Note: the PDK is modified. The flow below ran on ASAP7 with modified .lib files, in which the cells' delays, pin capacitances and power were randomly rescaled. The results are therefore not those of the original ASAP7. The other PDK files (.lef, .gds, wire RC) are unchanged.

`config.mk`:
```
export PLATFORM = asap7
export DESIGN_NAME = wb_sequencer
export DESIGN_NICKNAME = d
export VERILOG_FILES = /design/src/rtl/wb_pkg.sv /design/src/rtl/wb_sequencer.sv
export SDC_FILE = /design/constraint.sdc
export NUM_CORES = 1
export LEC_CHECK = 0
export BC_NLDM_LIB_FILES = /design/modified/asap7sc7p5t_AO_RVT_FF_nldm_211120.lib /design/modified/asap7sc7p5t_INVBUF_RVT_FF_nldm_220122.lib /design/modified/asap7sc7p5t_OA_RVT_FF_nldm_211120.lib /design/modified/asap7sc7p5t_SIMPLE_RVT_FF_nldm_211120.lib /design/modified/asap7sc7p5t_SEQ_RVT_FF_nldm_220123.lib
export BUFFER_PORTS_ARGS = -buffer_cell BUFx2_ASAP7_75t_R
export CAP_MARGIN = 20
export CORE_MARGIN = 1
export CORE_UTILIZATION = 49
export CORNER = BC
export CTS_CLUSTER_SIZE = 12
export DETAILED_ROUTE_END_ITERATION = 12
export GPL_ROUTABILITY_DRIVEN = 1
export PLACE_DENSITY = 0.77
export SLEW_MARGIN = 10
export SYNTH_ARGS = -nofsm -noshare
export SYNTH_HDL_FRONTEND = slang
export SYNTH_SLANG_ARGS = --single-unit
```
`constraint.sdc`:
```
# times in ps, capacitances in fF
create_clock -name clk -period 200 [get_ports clk]
set_clock_uncertainty 10 [all_clocks]
set_input_delay 20 -clock clk [delete_from_list [all_inputs] [get_ports clk]]
set_output_delay 20 -clock clk [all_outputs]
set_load 5 [all_outputs]
```
`src/rtl/wb_pkg.sv`:
```
// Writeback sequencer shared definitions: op encodings, FSM states,
// writeback mux select constants and the JAL link register index.
package wb_pkg;

  localparam logic [2:0] OP_ALU  = 3'd0;
  localparam logic [2:0] OP_LOAD = 3'd1;
  localparam logic [2:0] OP_MFHI = 3'd2;
  localparam logic [2:0] OP_MFLO = 3'd3;
  localparam logic [2:0] OP_JAL  = 3'd4;

  // Select order is {sel_jump, sel_hilo, sel_memtoreg}.
  localparam logic [2:0] SEL_ALU  = 3'b000;
  localparam logic [2:0] SEL_LOAD = 3'b001;
  localparam logic [2:0] SEL_MFHI = 3'b010;
  localparam logic [2:0] SEL_MFLO = 3'b011;
  localparam logic [2:0] SEL_JAL  = 3'b100;

  localparam logic [4:0] LINK_REG = 5'd31;

  typedef enum logic [1:0] {
    IDLE,
    WAIT_MEM,
    WAIT_HILO,
    WRITE
  } wb_state_e;

endpackage

```
`src/rtl/wb_sequencer.sv`:
```
// Writeback sequencer: accepts one writeback request at a time from decode,
// waits for load data or a busy HI/LO unit as needed, then issues a single
// register-file write with the matching writeback mux selects.
//   clk, rst_n            clock, async active-low reset
//   wb_valid/wb_ready     request handshake (ready only in IDLE)
//   wb_op, wb_rd          op class and destination register
//   mem_valid             load data valid
//   hilo_busy             HI/LO still being updated
//   sel_*                 writeback mux selects (registered)
//   reg_write, reg_waddr  register-file write port (registered)
//   wb_err                one-cycle pulse on illegal op or load timeout
module wb_sequencer
  import wb_pkg::*;
#(
  parameter int unsigned MEM_TIMEOUT = 15
) (
  input  logic       clk,
  input  logic       rst_n,
  input  logic       wb_valid,
  output logic       wb_ready,
  input  logic [2:0] wb_op,
  input  logic [4:0] wb_rd,
  input  logic       mem_valid,
  input  logic       hilo_busy,
  output logic       sel_memtoreg,
  output logic       sel_hilo,
  output logic       sel_jump,
  output logic       reg_write,
  output logic [4:0] reg_waddr,
  output logic       wb_err
);

  localparam logic [3:0] TIMEOUT_CNT = 4'(MEM_TIMEOUT);

  wb_state_e  state_q, state_d;
  logic [3:0] cnt_q, cnt_d;
  logic [3:0] cnt_inc;
  logic [2:0] sel_q, sel_d;
  logic [4:0] waddr_q, waddr_d;
  logic       reg_write_q, reg_write_d;
  logic       wb_err_q, wb_err_d;
  logic       wb_ready_q, wb_ready_d;

  always_ff @(posedge clk or negedge rst_n) begin
    if (!rst_n) begin
      state_q     <= IDLE;
      cnt_q       <= '0;
      sel_q       <= SEL_ALU;
      waddr_q     <= '0;
      reg_write_q <= 1'b0;
      wb_err_q    <= 1'b0;
      wb_ready_q  <= 1'b1;
    end else begin
      state_q     <= state_d;
      cnt_q       <= cnt_d;
      sel_q       <= sel_d;
      waddr_q     <= waddr_d;
      reg_write_q <= reg_write_d;
      wb_err_q    <= wb_err_d;
      wb_ready_q  <= wb_ready_d;
    end
  end

  always_comb begin
    state_d  = state_q;
    cnt_d    = cnt_q;
    sel_d    = sel_q;
    waddr_d  = waddr_q;
    wb_err_d = 1'b0;
    cnt_inc  = cnt_q + 4'd1;

    unique case (state_q)
      IDLE: begin
        sel_d = SEL_ALU;
        if (wb_valid && wb_ready_q) begin
          waddr_d = (wb_op == OP_JAL) ? LINK_REG : wb_rd;
          case (wb_op)
            OP_ALU: begin
              sel_d   = SEL_ALU;
              state_d = WRITE;
            end
            OP_LOAD: begin
              sel_d   = SEL_LOAD;
              cnt_d   = '0;
              state_d = WAIT_MEM;
            end
            OP_MFHI, OP_MFLO: begin
              sel_d   = (wb_op == OP_MFHI) ? SEL_MFHI : SEL_MFLO;
              state_d = hilo_busy ? WAIT_HILO : WRITE;
            end
            OP_JAL: begin
              sel_d   = SEL_JAL;
              state_d = WRITE;
            end
            default: wb_err_d = 1'b1;
          endcase
        end
      end
      WAIT_MEM: begin
        // Data arriving on the timeout cycle still completes the load.
        if (mem_valid) begin
          state_d = WRITE;
        end else begin
          cnt_d = cnt_inc;
          if (cnt_inc == TIMEOUT_CNT) begin
            state_d  = IDLE;
            sel_d    = SEL_ALU;
            wb_err_d = 1'b1;
          end
        end
      end
      WAIT_HILO: begin
        if (!hilo_busy) state_d = WRITE;
      end
      WRITE: begin
        state_d = IDLE;
        sel_d   = SEL_ALU;
      end
      default: begin
        state_d = IDLE;
        sel_d   = SEL_ALU;
      end
    endcase

    // Outputs are registered, so they are derived from the next state.
    reg_write_d = (state_d == WRITE) && (waddr_d != '0);
    wb_ready_d  = (state_d == IDLE);
  end

  assign wb_ready     = wb_ready_q;
  assign sel_jump     = sel_q[2];
  assign sel_hilo     = sel_q[1];
  assign sel_memtoreg = sel_q[0];
  assign reg_write    = reg_write_q;
  assign reg_waddr    = waddr_q;
  assign wb_err       = wb_err_q;

endmodule

```
`asap7_excerpts/config.mk`:
```
# Excerpt of asap7/config.mk
# The design's config.mk overrides what is set with ?=.
export DONT_USE_CELLS          = *x1p*_ASAP7* *xp*_ASAP7*
export DONT_USE_CELLS          += SDF* ICG*
export IO_PLACER_H             ?= M4
export IO_PLACER_V             ?= M5
export PLACE_DENSITY ?= 0.60
export MIN_ROUTING_LAYER       ?= M2
export MIN_CLK_ROUTING_LAYER   ?= M4
export MAX_ROUTING_LAYER       ?= M7
```
`asap7_excerpts/tech.lef`:
```
# Excerpt of asap7/lef/asap7_tech_1x_201209.lef
LAYER M1
  TYPE ROUTING ;
  DIRECTION VERTICAL ;
  PITCH 0.036 ;
  WIDTH 0.018 ;
END M1
LAYER M2
  TYPE ROUTING ;
  DIRECTION HORIZONTAL ;
  WIDTH 0.018 ;
  PITCH 0.045 0.036 ;
END M2
LAYER M3
  TYPE ROUTING ;
  DIRECTION VERTICAL ;
  PITCH 0.036 ;
  WIDTH 0.018 ;
END M3
LAYER M4
  TYPE ROUTING ;
  DIRECTION HORIZONTAL ;
  PITCH 0.048 ;
  WIDTH 0.024 ;
END M4
LAYER M5
  TYPE ROUTING ;
  DIRECTION VERTICAL ;
  PITCH 0.048 ;
  WIDTH 0.024 ;
END M5
LAYER M6
  TYPE ROUTING ;
  DIRECTION HORIZONTAL ;
  PITCH 0.064 ;
  WIDTH 0.032 ;
END M6
LAYER M7
  TYPE ROUTING ;
  DIRECTION VERTICAL ;
  PITCH 0.064 ;
  WIDTH 0.032 ;
  TYPE ROUTING ;
  DIRECTION VERTICAL ;
END M7
# Excerpt of asap7/lef/asap7sc7p5t_28_R_1x_220121a.lef
SITE asap7sc7p5t
  CLASS CORE ;
  SIZE 0.054 BY 0.270 ;
END asap7sc7p5t
```
`asap7_excerpts/setRC.tcl`:
```
# Excerpt of asap7/setRC.tcl
# Resistance in kohm and capacitance in fF, per um of wire. Final timing uses extracted values instead.
set_layer_rc -layer M2 -resistance 4.62311E-02 -capacitance 1.84542E-01
set_layer_rc -layer M3 -resistance 3.63251E-02 -capacitance 1.53955E-01
set_layer_rc -layer M4 -resistance 2.03083E-02 -capacitance 1.89434E-01
set_layer_rc -layer M5 -resistance 1.93005E-02 -capacitance 1.71593E-01
set_layer_rc -layer M6 -resistance 1.18619E-02 -capacitance 1.76146E-01
set_layer_rc -layer M7 -resistance 1.25311E-02 -capacitance 1.47030E-01
set_wire_rc -signal -resistance 3.23151E-02 -capacitance 1.73323E-01
set_wire_rc -clock -resistance 5.13971E-02 -capacitance 1.44549E-01
```
`asap7_excerpts/modified/cells.lib`:
```
/* Modified .lib (not the original ASAP7 values) */
/* Excerpt of the modified library that the flow read. Cells: for some kinds of gate, the type with
   the most instances after synthesis of the first run. It also covers part of the worst setup path
   after synthesis of the first run. Some of that path's arcs have their delay table, with only the
   index points near the path's slews and loads. Of an arc's conditions, only those that set its
   delay on the path are kept. Further tables are examples, with their first few index points only.
   All files have the units and conditions of the first. Other cells, attributes and tables are
   omitted. */
/* /design/modified/asap7sc7p5t_AO_RVT_FF_nldm_211120.lib (modified) */
library (asap7sc7p5t_AO_RVT_FF_nldm_211120) {
  delay_model : table_lookup;
  capacitive_load_unit (1,ff);
  leakage_power_unit : "1pW";
  time_unit : "1ps";
  voltage_unit : "1V";
  nom_voltage : 0.77;
  lu_table_template (delay_template_7x7_x1) {
    variable_1 : input_net_transition;
    variable_2 : total_output_net_capacitance;
  }
  cell (AO21x1_ASAP7_75t_R) {
    area : 0.08748;
    leakage_power () {
      value : 36.9068;
    }
    pin (Y) {
      direction : output;
      function : "(A1 * A2) + (B)";
    }
    pin (A1) {
      direction : input;
      capacitance : 0.930012;
    }
    pin (A2) {
      direction : input;
      capacitance : 0.951259;
    }
    pin (B) {
      direction : input;
      capacitance : 0.951694;
    }
  }
  cell (AO32x2_ASAP7_75t_R) {
    area : 0.13122;
    pin (Y) {
      direction : output;
      function : "(A1 * A2 * A3) + (B1 * B2)";
      timing () {
        related_pin : "B1";
        timing_sense : positive_unate;
        timing_type : combinational;
        when : "(A1 * A2 * !A3 * B2)";
        cell_rise (delay_template_7x7_x1) {
          index_1 ("5, 10, 20");
          index_2 ("2.88, 5.76");
          values ( \
            "17.0874, 20.6846", \
            "18.148, 21.7064", \
            "20.1907, 23.7736" \
          );
        }
      }
    }
    pin (A1) {
      direction : input;
      capacitance : 0.842883;
    }
    pin (A2) {
      direction : input;
      capacitance : 0.704316;
    }
    pin (A3) {
      direction : input;
      capacitance : 0.775822;
    }
    pin (B1) {
      direction : input;
      capacitance : 0.731038;
    }
    pin (B2) {
      direction : input;
      capacitance : 0.665447;
    }
  }
}
/* /design/modified/asap7sc7p5t_INVBUF_RVT_FF_nldm_220122.lib (modified) */
library (asap7sc7p5t_INVBUF_RVT_FF_nldm_211120) {
  lu_table_template (delay_template_7x7_x1) {
    variable_1 : input_net_transition;
    variable_2 : total_output_net_capacitance;
  }
  power_lut_template (power_template_7x7_x1) {
    variable_1 : input_transition_time;
    variable_2 : total_output_net_capacitance;
  }
  cell (BUFx6f_ASAP7_75t_R) {
    area : 0.1458;
    leakage_power () {
      value : 166.995;
    }
    pin (Y) {
      direction : output;
      function : "A";
      timing () {
        related_pin : "A";
        timing_sense : positive_unate;
        timing_type : combinational;
        cell_rise (delay_template_7x7_x1) {
          index_1 ("10, 20");
          index_2 ("5.76, 11.52");
          values ( \
            "13.5786, 16.3159", \
            "15.9801, 18.7292" \
          );
        }
      }
    }
    pin (A) {
      direction : input;
      capacitance : 1.91975;
    }
  }
  cell (INVx1_ASAP7_75t_R) {
    area : 0.04374;
    leakage_power () {
      value : 13.3726;
    }
    pin (Y) {
      direction : output;
      function : "!A";
      internal_power () {
        related_pin : "A";
        rise_power (power_template_7x7_x1) {
          index_1 ("5, 10");
          index_2 ("0.72, 1.44");
          values ( \
            "0.167042, 0.172038", \
            "0.160833, 0.163839" \
          );
        }
      }
    }
    pin (A) {
      direction : input;
      capacitance : 0.772599;
    }
  }
  cell (INVx4_ASAP7_75t_R) {
    area : 0.08748;
    pin (Y) {
      direction : output;
      function : "!A";
      timing () {
        related_pin : "A";
        timing_sense : negative_unate;
        timing_type : combinational;
        cell_rise (delay_template_7x7_x1) {
          index_1 ("20, 40");
          index_2 ("5.76, 11.52");
          values ( \
            "11.0184, 15.4961", \
            "14.5898, 20.618" \
          );
        }
      }
    }
    pin (A) {
      direction : input;
      capacitance : 2.93043;
    }
  }
}
/* /design/modified/asap7sc7p5t_OA_RVT_FF_nldm_211120.lib (modified) */
library (asap7sc7p5t_OA_RVT_FF_nldm_211120) {
  lu_table_template (delay_template_7x7_x1) {
    variable_1 : input_net_transition;
    variable_2 : total_output_net_capacitance;
  }
  power_lut_template (power_template_7x7_x1) {
    variable_1 : input_transition_time;
    variable_2 : total_output_net_capacitance;
  }
  cell (OA211x2_ASAP7_75t_R) {
    area : 0.11664;
    pin (Y) {
      direction : output;
      function : "(A1 * B * C) + (A2 * B * C)";
      timing () {
        related_pin : "B";
        timing_sense : positive_unate;
        timing_type : combinational;
        when : "(A1 * !A2 * C)";
        cell_rise (delay_template_7x7_x1) {
          index_1 ("5, 10, 20");
          index_2 ("1.44, 2.88");
          values ( \
            "15.1888, 17.3728", \
            "15.9636, 18.1469", \
            "17.5862, 19.77" \
          );
        }
      }
    }
    pin (A1) {
      direction : input;
      capacitance : 0.817161;
    }
    pin (A2) {
      direction : input;
      capacitance : 0.861333;
    }
    pin (B) {
      direction : input;
      capacitance : 0.659896;
    }
    pin (C) {
      direction : input;
      capacitance : 0.675364;
    }
  }
  cell (OAI21x1_ASAP7_75t_R) {
    area : 0.11664;
    leakage_power () {
      value : 42.1243;
    }
    pin (Y) {
      direction : output;
      function : "(!A1 * !A2) + (!B)";
      internal_power () {
        related_pin : "B";
        when : "(!A1 * A2)";
        rise_power (power_template_7x7_x1) {
          index_1 ("5, 10, 20");
          index_2 ("0.72, 1.44");
          values ( \
            "0.345215, 0.35189", \
            "0.337218, 0.341246", \
            "0.337313, 0.34037" \
          );
        }
      }
    }
    pin (A1) {
      direction : input;
      capacitance : 1.87121;
    }
    pin (A2) {
      direction : input;
      capacitance : 1.62917;
    }
    pin (B) {
      direction : input;
      capacitance : 2.08212;
    }
  }
}
/* /design/modified/asap7sc7p5t_SIMPLE_RVT_FF_nldm_211120.lib (modified) */
library (asap7sc7p5t_SIMPLE_RVT_FF_nldm_250407) {
  lu_table_template (delay_template_7x7) {
    variable_1 : input_net_transition;
    variable_2 : total_output_net_capacitance;
  }
  cell (AND2x2_ASAP7_75t_R) {
    area : 0.08748;
    cell_leakage_power : 44.7809;
    leakage_power () {
      value : 44.7809;
    }
    pin (Y) {
      direction : output;
      function : "(A * B)";
    }
    pin (A) {
      direction : input;
      capacitance : 0.616424;
    }
    pin (B) {
      direction : input;
      capacitance : 0.628942;
    }
  }
  cell (AND4x2_ASAP7_75t_R) {
    area : 0.11664;
    pin (Y) {
      direction : output;
      function : "(A * B * C * D)";
      timing () {
        related_pin : "C";
        timing_sense : positive_unate;
        timing_type : combinational;
        cell_rise (delay_template_7x7) {
          index_1 ("10, 20");
          index_2 ("1.44, 2.88, 5.76");
          values ( \
            "25.4251, 28.5332, 33.5914", \
            "26.8017, 29.9071, 34.9619" \
          );
        }
      }
    }
    pin (A) {
      direction : input;
      capacitance : 0.715964;
    }
    pin (B) {
      direction : input;
      capacitance : 0.66887;
    }
    pin (C) {
      direction : input;
      capacitance : 0.66639;
    }
    pin (D) {
      direction : input;
      capacitance : 0.685717;
    }
  }
  cell (NAND2x1_ASAP7_75t_R) {
    area : 0.08748;
    cell_leakage_power : 42.3532;
    leakage_power () {
      value : 42.3532;
    }
    pin (Y) {
      direction : output;
      function : "(!A) + (!B)";
      timing () {
        related_pin : "A";
        timing_sense : negative_unate;
        timing_type : combinational;
        cell_rise (delay_template_7x7) {
          index_1 ("5, 10, 20");
          index_2 ("0.72, 1.44, 2.88");
          values ( \
            "6.20395, 7.80576, 10.9194", \
            "7.51518, 9.12656, 12.2614", \
            "9.83544, 11.7527, 15.0112" \
          );
        }
      }
    }
    pin (A) {
      direction : input;
      capacitance : 1.23004;
    }
    pin (B) {
      direction : input;
      capacitance : 1.23183;
    }
  }
  cell (NOR2x2_ASAP7_75t_R) {
    area : 0.1458;
    cell_leakage_power : 63.3063;
    leakage_power () {
      value : 63.3063;
    }
    pin (Y) {
      direction : output;
      function : "(!A * !B)";
      timing () {
        related_pin : "A";
        timing_sense : negative_unate;
        timing_type : combinational;
        cell_rise (delay_template_7x7) {
          index_1 ("5, 10, 20");
          index_2 ("1.44, 2.88, 5.76");
          values ( \
            "7.99075, 10.2467, 14.6518", \
            "9.39685, 11.7314, 16.1632", \
            "11.2125, 14.005, 18.9235" \
          );
        }
      }
    }
    pin (A) {
      direction : input;
      capacitance : 2.38239;
    }
    pin (B) {
      direction : input;
      capacitance : 2.51604;
    }
  }
  cell (OR3x1_ASAP7_75t_R) {
    area : 0.08748;
    cell_leakage_power : 38.5876;
    leakage_power () {
      value : 38.5876;
    }
    pin (Y) {
      direction : output;
      function : "(A) + (B) + (C)";
      timing () {
        related_pin : "A";
        timing_sense : positive_unate;
        timing_type : combinational;
        cell_rise (delay_template_7x7) {
          index_1 ("5, 10, 20");
          index_2 ("0.72, 1.44, 2.88");
          values ( \
            "7.18958, 8.68759, 11.4954", \
            "8.20238, 9.70229, 12.5155", \
            "9.58579, 11.1073, 13.959" \
          );
        }
      }
    }
    pin (A) {
      direction : input;
      capacitance : 0.745212;
    }
    pin (B) {
      direction : input;
      capacitance : 0.699033;
    }
    pin (C) {
      direction : input;
      capacitance : 0.736746;
    }
  }
  cell (TIEHIx1_ASAP7_75t_R) {
    area : 0.04374;
    cell_leakage_power : 0.605392;
    leakage_power () {
      value : 0.605392;
    }
    pin (H) {
      direction : output;
      function : "1";
    }
  }
  cell (XOR2x2_ASAP7_75t_R) {
    area : 0.16038;
    cell_leakage_power : 123.022;
    leakage_power () {
      value : 123.022;
    }
    pin (Y) {
      direction : output;
      function : "(A * !B) + (!A * B)";
      timing () {
        related_pin : "A";
        timing_sense : non_unate;
        timing_type : combinational;
        cell_rise (delay_template_7x7) {
          index_1 ("5, 10, 20");
          index_2 ("1.44, 2.88");
          values ( \
            "20.4197, 22.705", \
            "21.7168, 24.0057", \
            "23.9726, 26.2635" \
          );
        }
      }
    }
    pin (A) {
      direction : input;
      capacitance : 1.45391;
    }
    pin (B) {
      direction : input;
      capacitance : 1.57934;
    }
  }
}
/* /design/modified/asap7sc7p5t_SEQ_RVT_FF_nldm_220123.lib (modified) */
library (asap7sc7p5t_SEQ_RVT_FF_nldm_220123) {
  lu_table_template (delay_template_7x7) {
    variable_1 : input_net_transition;
    variable_2 : total_output_net_capacitance;
  }
  power_lut_template (passive_power_template_7x1) {
    variable_1 : input_transition_time;
  }
  cell (DFFASRHQNx1_ASAP7_75t_R) {
    area : 0.37908;
    leakage_power () {
      value : 78.1751;
    }
    pin (QN) {
      direction : output;
      function : "IQN";
      timing () {
        related_pin : "CLK";
        timing_sense : non_unate;
        timing_type : rising_edge;
        cell_fall (delay_template_7x7) {
          index_1 ("5, 10, 20");
          index_2 ("5.76, 11.52, 23.04");
          values ( \
            "45.1119, 57.5406, 79.7267", \
            "46.3399, 58.7681, 80.9352", \
            "48.584, 61.01, 83.1728" \
          );
        }
      }
    }
    pin (CLK) {
      direction : input;
      capacitance : 0.593719;
      internal_power () {
        when : "(!D * !RESETN * !SETN * !QN)";
        rise_power (passive_power_template_7x1) {
          index_1 ("5, 10, 20");
          values ( \
            "0.197355, 0.194499, 0.191733" \
          );
        }
      }
    }
    pin (D) {
      direction : input;
      capacitance : 0.735646;
    }
    pin (RESETN) {
      direction : input;
      capacitance : 0.947433;
    }
    pin (SETN) {
      direction : input;
      capacitance : 1.37406;
    }
    ff (IQN,IQNN) {
      clear : "!SETN";
      clocked_on : "CLK";
      next_state : "!D";
      preset : "!RESETN";
    }
  }
}
```
# results with the modified .lib
After elaboration in Yosys (flattened, before gate mapping)
Cells that the tools add are included.

word-level totals
  input bits = 13
  logic and storage cells = 59
  register bits after elaboration = 17

operators by class
  add/subtract/negate cells = 1
  reduce and logical (&&, ||, !) cells = 13
  mux-type cells = 25
  eq/ne operators = 13

operators by type and width
  cell                                                             count
  3-bit case mux with 3 select lines                               2
  5-bit 2-to-1 mux                                                 3
  4-bit 2-to-1 mux                                                 3
  3-bit 2-to-1 mux                                                 3
  2-bit 2-to-1 mux                                                 4
  2-bit case mux with 4 select lines                               1
  4-bit case mux with 2 select lines                               1
  2-bit == test, second input constant                             3
  3-bit by 2-bit == test with 1-bit output, second input constant  2
  1-bit 2-to-1 mux                                                 6
  2-bit inequality test, second input constant                     3
  2-bit case mux with 3 select lines                               1
  5-bit nonzero test                                               1
  5-bit OR reduction                                               1
  4-bit by 1-bit adder with 4-bit output, second input constant    1
  4-bit == test, second input constant                             1
  2-bit logical NOT                                                2
  4-bit AND reduction                                              1
  2-bit OR reduction                                               2
  3-bit by 1-bit == test with 1-bit output, second input constant  1
  3-bit == test, second input constant                             1
  3-bit logical NOT                                                1
  3-bit AND reduction                                              1
  3-bit nonzero test                                               1
  5 further kinds                                                  6

Depth between registers and ports, before layout
Gate-level depths: netlist of the first run.

  word-level depth = 7
  gate-level depth with buffers = 6
  mapped depth without buffers = 5

Worst setup path before layout of the first run
No wires, ideal clock.

  path type = register to register
  start = reg wb_ready_q (netlist: wb_ready)
  end = reg reg_write_q (netlist: reg_write)
  slack = 28.6 ps
  required time = 178.3 ps
  data arrival time = 149.7 ps
  cell stages (with the launch flop) = 7
  period minus slack after synthesis = 171.4 ps
  library setup time = 11.7 ps
  cell sequence = DFFASRHQNx1 > INVx4 > AND4x2 > BUFx6f > AO32x1 > AO32x2 > OA211x2

between the ends
  word-level cells in the longest chain between the ends = 5
  elaborated cells on any way between the ends = 8

RTL lines
  what                                line                 text
  start: declaration                  wb_sequencer.sv:42   logic wb_ready_q, wb_ready_d;
  start signal: assignment            wb_sequencer.sv:60   wb_ready_q <= wb_ready_d;
  1-bit logical AND                   wb_sequencer.sv:75   if (wb_valid && wb_ready_q) begin
  2-bit 2-to-1 mux                    wb_sequencer.sv:75
  2-bit case mux with 4 select lines  wb_sequencer.sv:72   unique case (state_q)
  named net state_d[0]                wb_sequencer.sv:35   wb_state_e state_q, state_d;
  2-bit == test                       wb_sequencer.sv:126  reg_write_d = (state_d == WRITE) && (waddr_d != '0);
  1-bit logical AND                   wb_sequencer.sv:126
  named net reg_write_d               wb_sequencer.sv:40   logic reg_write_q, reg_write_d;
  end signal: assignment              wb_sequencer.sv:58   reg_write_q <= reg_write_d;
  end: declaration                    wb_sequencer.sv:40

The timed path passes the listed nets, and every way through them passes these cells.
A chain may end at the register's enable or synchronous reset.

Worst setup path in the final report of the first run
  start = reg state_q[1]
  end = reg cnt_q[3]

between the ends
  word-level cells in the longest chain between the ends = 3
  elaborated cells on any way between the ends = 8

RTL lines
  what                                                                           line                text
  start: declaration                                                             wb_sequencer.sv:35
  start signal: assignment                                                       wb_sequencer.sv:54  state_q <= state_d;
  2-bit by 1-bit == test with 1-bit output or 2-bit logical NOT (tied branches)  wb_sequencer.sv:72
  2-bit inequality test (no line), or another cell as far along                  n/a
  4-bit AND reduction (no line)                                                  n/a
  end signal: assignment                                                         wb_sequencer.sv:55  cnt_q <= cnt_d;
  end: declaration                                                               wb_sequencer.sv:36  logic [3:0] cnt_q, cnt_d;

Several ways; a longest one is shown, not always the timed one.

Cells and area after synthesis of the first run, for the excerpt's cell types
cells by type
  cell type                      count  area (sq um)
  INVx1                          20     0.875
  DFFASRHQNx1                    17     6.444
  AND2x2                         5      0.437
  OR3x1                          5      0.437
  OAI21x1                        4      0.467
  AO21x1                         4      0.350
  NAND2x1                        3      0.262
  XOR2x2                         1      0.160
  BUFx6f                         1      0.146
  NOR2x2                         1      0.146
  AO32x2                         1      0.131
  AND4x2                         1      0.117
  OA211x2                        1      0.117
  INVx4                          1      0.087
  TIEHIx1                        1      0.044
  types not in the excerpt (16)  26     3.033
  total                          92     13.253

Worst setup path after synthesis of the first run, arc by arc
No wires, ideal clock.

launch
  path type = register to register
  launch clock arrival = 0.0 ps

arc by arc
  cell type    arc        edge in and out  input slew (ps)  fanout  output load (fF)  arc delay (ps)
  DFFASRHQNx1  CLK to QN  rise to fall     0.0              5       6.40              45.3
  INVx4        A to Y     fall to rise     34.7             3       6.23              14.1
  AND4x2       C to Y     rise to rise     17.3             1       1.92              27.5
  BUFx6f       A to Y     rise to rise     13.0             10      9.70              16.2
  AO32x1       B2 to Y    rise to rise     12.4             1       0.73              12.8
  AO32x2       B1 to Y    rise to rise     7.1              3       3.70              18.6
  OA211x2      B to Y     rise to rise     12.7             1       0.74              15.3

at the end point
  data arrival time = 149.7 ps
  required time = 178.3 ps
  slack = 28.6 ps

# results with the modified .lib
==> metrics, run 1 <==
outcome completed; DRC 0; routed vias/inst 5.80; Syn Area/Cell 0.144 um^2; MaxCap Viol Count 0; post-synthesis xor/xnor area fraction 1.21%; PortBufs 23; clk slew on worst S/H paths 24 ps; Clock Latency Late Sink 33 ps; H-tree levels 1; slowest stage delay, CP 44 ps; Fill cells 143; Die H 7.20 um; global-route wire length before repair 439 um; Gate Count Post-Synth 92; row count 18; Overall Global Routing Usage 6.71%; Slew @ Worst Pin 55.7 ps; critical path endpoint category register; Critical Path, Cell by Cell INVx1, OR3x1, OR4x1, XOR2x2, AND2x2; Slew HR 82.6%; clock buffer depth 2; M3 wire len 120 um; vias in the first global route 1036; critical path class register to register; worst ir drop on vdd 11900 uV; CTS sink count 17; RSZ-0062 raised after global routing no; CP Buf/Inv Count 1; Distinct cells, synth 31; total CTS buffers 3; RD Place Congestion 0.479; Lkg Pwr 0.00416 uW; post-layout min period 174 ps; global route hottest layer M2; die width 7.20 um; post-synth top area share 48.6%; share of cells above drive strength 1 41.5%; Seq cells post-synth 17; delay-heaviest family, CP simple AND/OR/NAND/NOR gates; Max Fclk 5760 MHz; M2 Routed Length 86 um; gr ovfl total 0; Final TNS setup 0 ps; drt pass-1 iters 3; M2 usage 14.6%; most frequent cells in the layout BUFx2, INVx1, DFFASRHQNx1, TIEHIx1; DR WL M4 32 um; synth warn 1; routed len/inst 1.39 um; Final Hold Vio Count 0; Ports 24; M3 usage 13.1%; via total after detailed routing 1061; Crit path required time 213 ps; post-CTS setup buffer count 0; Ant. Diodes 0; WP data arrival 186 ps; simple-gate portion of the synthesized area 20.6%; largest family of logic cells by synthesized area simple AND/OR/NAND/NOR gates; clk root buf BUFx2; post-DP HPWL 198 um; final wirelength 255 um; core area 24.9 um^2; M4 GRT Util 2.62%; compound-gate portion of the synthesized area 20.4%; largest net degree at the start of global routing 17; final core occ 71.2%; critical path's slowest cell DFFASRHQNx1; Post-Syn Area 13.3 um^2; CTS tree built; drt initial violations 32; Final Cycle Share 86.8%; Adder-Cell Fraction of Synth Area 0%; critical-path maximum fanout 6; die area 51.8 um^2; post-layout net count 161; cell taking the most area after synthesis DFFASRHQNx1; commonest non-fill, non-tap cell in the layout BUFx2; area grow syn2layout 33.9%; worst min-delay path class input pin to register; crit start category register; Starting Density 53.2%; Synth area leaders DFFASRHQNx1, INVx1, OAI21x1; DRT antenna net count 0; Slew Viols, Final 0; Cell Pwr Density 32000 nW/um^2; Final setup viols 0; post-synthesis sequential area ratio 48.6%
-- worst paths after layout --
kind | startpoint | to | slack, ps | cells after the start
worst max-delay path | state_q[1] | cnt_q[3] | 26 | 5
worst min-delay path | wb_rd[2] | reg_waddr[2] | 0.5 | 3
worst max register to register | state_q[1] | cnt_q[3] | 26 | 5
worst min register to register | sel_q[1] | sel_q[1] | 23 | 1
max in group asynchronous | rst_n | cnt_q[1] | 132 | 5
min in group asynchronous | rst_n | wb_ready | 3 | 4
-- cells by family (layout without fill, tap and decap cells) --
group	count (synthesis)	after routing
other	1	17
XOR/XNOR	1	1
AND/OR/NAND/NOR	28	28
buffers and inverters	23	62
AO/OA/AOI/OAI	22	22
flip-flops	17	17
-- routing by layer --
metal	vias to the layer above	share of wire [%]
M4	17	13
M2	561	34
M5	0	5.5
M1	408	-
M3	75	47
M7	-	0
M6	0	0
-- worst min-delay path, cell delays in order --
cell and delay, ps:
BUFx2 10, BUFx2 12, OA22x2 13
-- cell type report --
type	instances	area, um^2	area share (%)
clock inverters	1	0.0437	0.247
clock buffers	3	0.219	1.23
inverters	21	0.962	5.42
tie cells	17	0.744	4.19
flip-flops and latches	17	6.44	36.3
multi-input cells	51	5.58	31.5
well taps	36	1.05	5.92
repair buffers	37	2.70	15.2
-- stage by stage --
step	total power [uW]	hold WS [ps]	setup WS, ps	area, um^2	instances
after global routing	590	0.398	23.8	17.7	183
after global placement	502	21.8	31.9	16.5	165
after detailed placement	505	22.1	29.9	16.5	165
after CTS	570	1.26	27.1	17.7	183
final	568	0.481	26.4	17.7	183
after floorplan	450	-10.6	28.6	14.0	108
-- state kept, by name, summed over array words and instances, names as in the netlist --
name       count
wb_err         1
cnt_q          4
state_q        2
reg_waddr      5
reg_write      1
wb_ready       1
sel_q          3
-- what timing repair did --
action / in CTS / in global routing
endpoints found under the hold margin: 26 / 0
gates resized for setup: 0 / 0
hold buffers: 14 / 0
-- power breakdown --
group / internal (uW) / switching (uW)
Sequential: 117 / 57.3
Combinational: 124 / 209
Clock: 14.1 / 46.4
-- synth_stat cells --
master and n:
OA22x2 3, AND5x1 1, AO32x1 2, AOI21x1 3
AND4x2 1, AND2x2 5, AO21x1 4, OAI21x1 4
OR4x1 2, OA21x2 1, TIEHIx1 1, OR3x4 1
XOR2x2 1, NOR2x1 1, INVx1 20, OA211x2 1
NAND2x1 3, NOR2x2 1, INVx4 1, OR3x1 5
OA31x2 1, AND3x1 3, BUFx6f 1, DFFASRHQNx1 17
OA33x2 1, AO32x2 1, OR2x2 2, OR5x1 2
AO221x1 1, OR4x2 1, BUFx2 1
Power figures use the tool's default switching activity.
==> run 2, diff against run 1 <==
--- a/config.mk
+++ b/config.mk
@@ -16,2 +16,3 @@
 export GPL_ROUTABILITY_DRIVEN = 1
+export MAX_ROUTING_LAYER = M5
 export PLACE_DENSITY = 0.77
==> constraint.sdc (replaced) <==
# times in ps, capacitances in fF
create_clock -name clk -period 200 [get_ports clk]
set_clock_uncertainty 10 [all_clocks]
set_input_delay 30 -clock clk [delete_from_list [all_inputs] [get_ports clk]]
set_output_delay 30 -clock clk [all_outputs]
set_load 5 [all_outputs]
# results with the modified .lib
==> metrics, run 2 (synthesis gave the netlist of run 1 again) <==
Cell Pwr Density 33200 nW/um^2; Crit path required time 214 ps; setup ws final 26.4 ps; critical path endpoint category register; DR WL M4 28 um; crit start category register; drt initial violations 18; outcome completed; total power 564 uW; Lkg Pwr 0.00388 uW; clk root buf BUFx2; die width 7.20 um; area grow syn2layout 28.4%; drt pass-1 iters 3; post-layout net count 151; Slew Viols, Final 0; Final TNS setup 0 ps; PortBufs 23; CTS sink count 17; routed vias/inst 5.73; die area 51.8 um^2; post-DP HPWL 199 um; worst ir drop on vdd 12200 uV; via total after detailed routing 992; DRC 0; routed len/inst 1.39 um; final wirelength 240 um; Overall Global Routing Usage 8.31%; Max Fclk 5760 MHz; largest net degree at the start of global routing 18; MaxCap Viol Count 0; H-tree levels 1; WP data arrival 188 ps; clock buffer depth 2; Placed Cells 165; Final Hold Vio Count 0; Ant. Diodes 0; critical-path maximum fanout 10; max FFs per register 5; RD Place Congestion 0.498; M2 Routed Length 84 um; share of cells above drive strength 1 37.2%; M3 wire len 115 um; core area 24.9 um^2; Starting Density 53.2%; clk slew on worst S/H paths 22 ps; RSZ-0062 raised after global routing no; Die H 7.20 um; post-CTS setup buffer count 0; critical path class register to register; Clock Latency Late Sink 32 ps; Final setup viols 0; worst min-delay path class input pin to register; DRT antenna net count 0; Placement Setup Slack 29.2 ps; most frequent cells in the layout BUFx2, INVx1, DFFASRHQNx1, TIEHIx1; gr ovfl total 0; Slew HR 81.8%; Ports 24; row count 18; final std cells w/o fill 173; vias in the first global route 990; total CTS buffers 3; Final Cycle Share 86.8%; Slew @ Worst Pin 58.3 ps; post-layout min period 174 ps; CTS tree built; global-route wire length before repair 420 um; commonest non-fill, non-tap cell in the layout BUFx2; # resized after CTS 0
==> run 2: cell count changes in the layout (fill, tap and decap cells not counted) <==
cell and change:
BUFx2 -10
==> run 2: worst max-delay path, stage by stage, from the launching register on <==
cell and delay (ps):
DFFASRHQNx1 52, INVx4 10, AND4x2 41, AO32x1 16
AO32x2 19, OA211x2 16
==> run 2: path summary, 6_finish.rpt <==
| kind | from | to | slack (ps) | cells past startpoint |
|---|---|---|---|---|
| min in group asynchronous | rst_n | reg_waddr[1] | 8 | 2 |
| worst max register to register | wb_ready | reg_write | 26 | 5 |
| worst min register to register | sel_q[1] | sel_q[1] | 23 | 1 |
| worst max-delay path | wb_ready | reg_write | 26 | 5 |
| max in group asynchronous | rst_n | wb_ready | 146 | 2 |
| worst min-delay path | wb_rd[4] | reg_waddr[4] | 0.5 | 2 |
==> run 2: power by group <==
part	internal (uW)	switching, uW
clock	14.1	45.3
sequential	117	57.7
combinational	122	208
==> run 2: timing repair <==
action                     in CTS  in global routing
hold buffers                    2                  2
setup endpoints to repair       0                  0
hold endpoints to repair       17                  2
==> run 2: area by class of cell <==
cell class / instances / area [um^2]
fillers: 157 / 7.92
flip-flops and latches: 17 / 6.44
multi-input cells: 51 / 5.58
repair buffers: 27 / 1.97
well taps: 36 / 1.05
inverters: 21 / 0.962
tie cells: 17 / 0.744
clock buffers: 3 / 0.219
clock inverters: 1 / 0.0437
==> run 2: metrics by stage <==
stage / hold slack [ps] / util, % / cell area [um^2]
2_1_floorplan: -0.633 / - / 14.0
3_3_place_gp: 22.3 / 66.0 / 16.5
3_5_place_dp: 23.1 / 66.0 / 16.5
4_1_cts: 0.154 / 67.7 / 16.9
5_1_grt: 0.00296 / 68.2 / 17.0
6_report: 0.479 / 68.2 / 17.0
==> run 2: metal layers <==
metal / GRT usage (%) / part of all wire, % / up-vias
M5: 2.26 / 4.6 / 0
M1: - / - / 388
M2: 14.0 / 35 / 531
M4: 2.30 / 12 / 17
M3: 12.7 / 48 / 56
M7: - / 0 / -
M6: - / 0 / 0
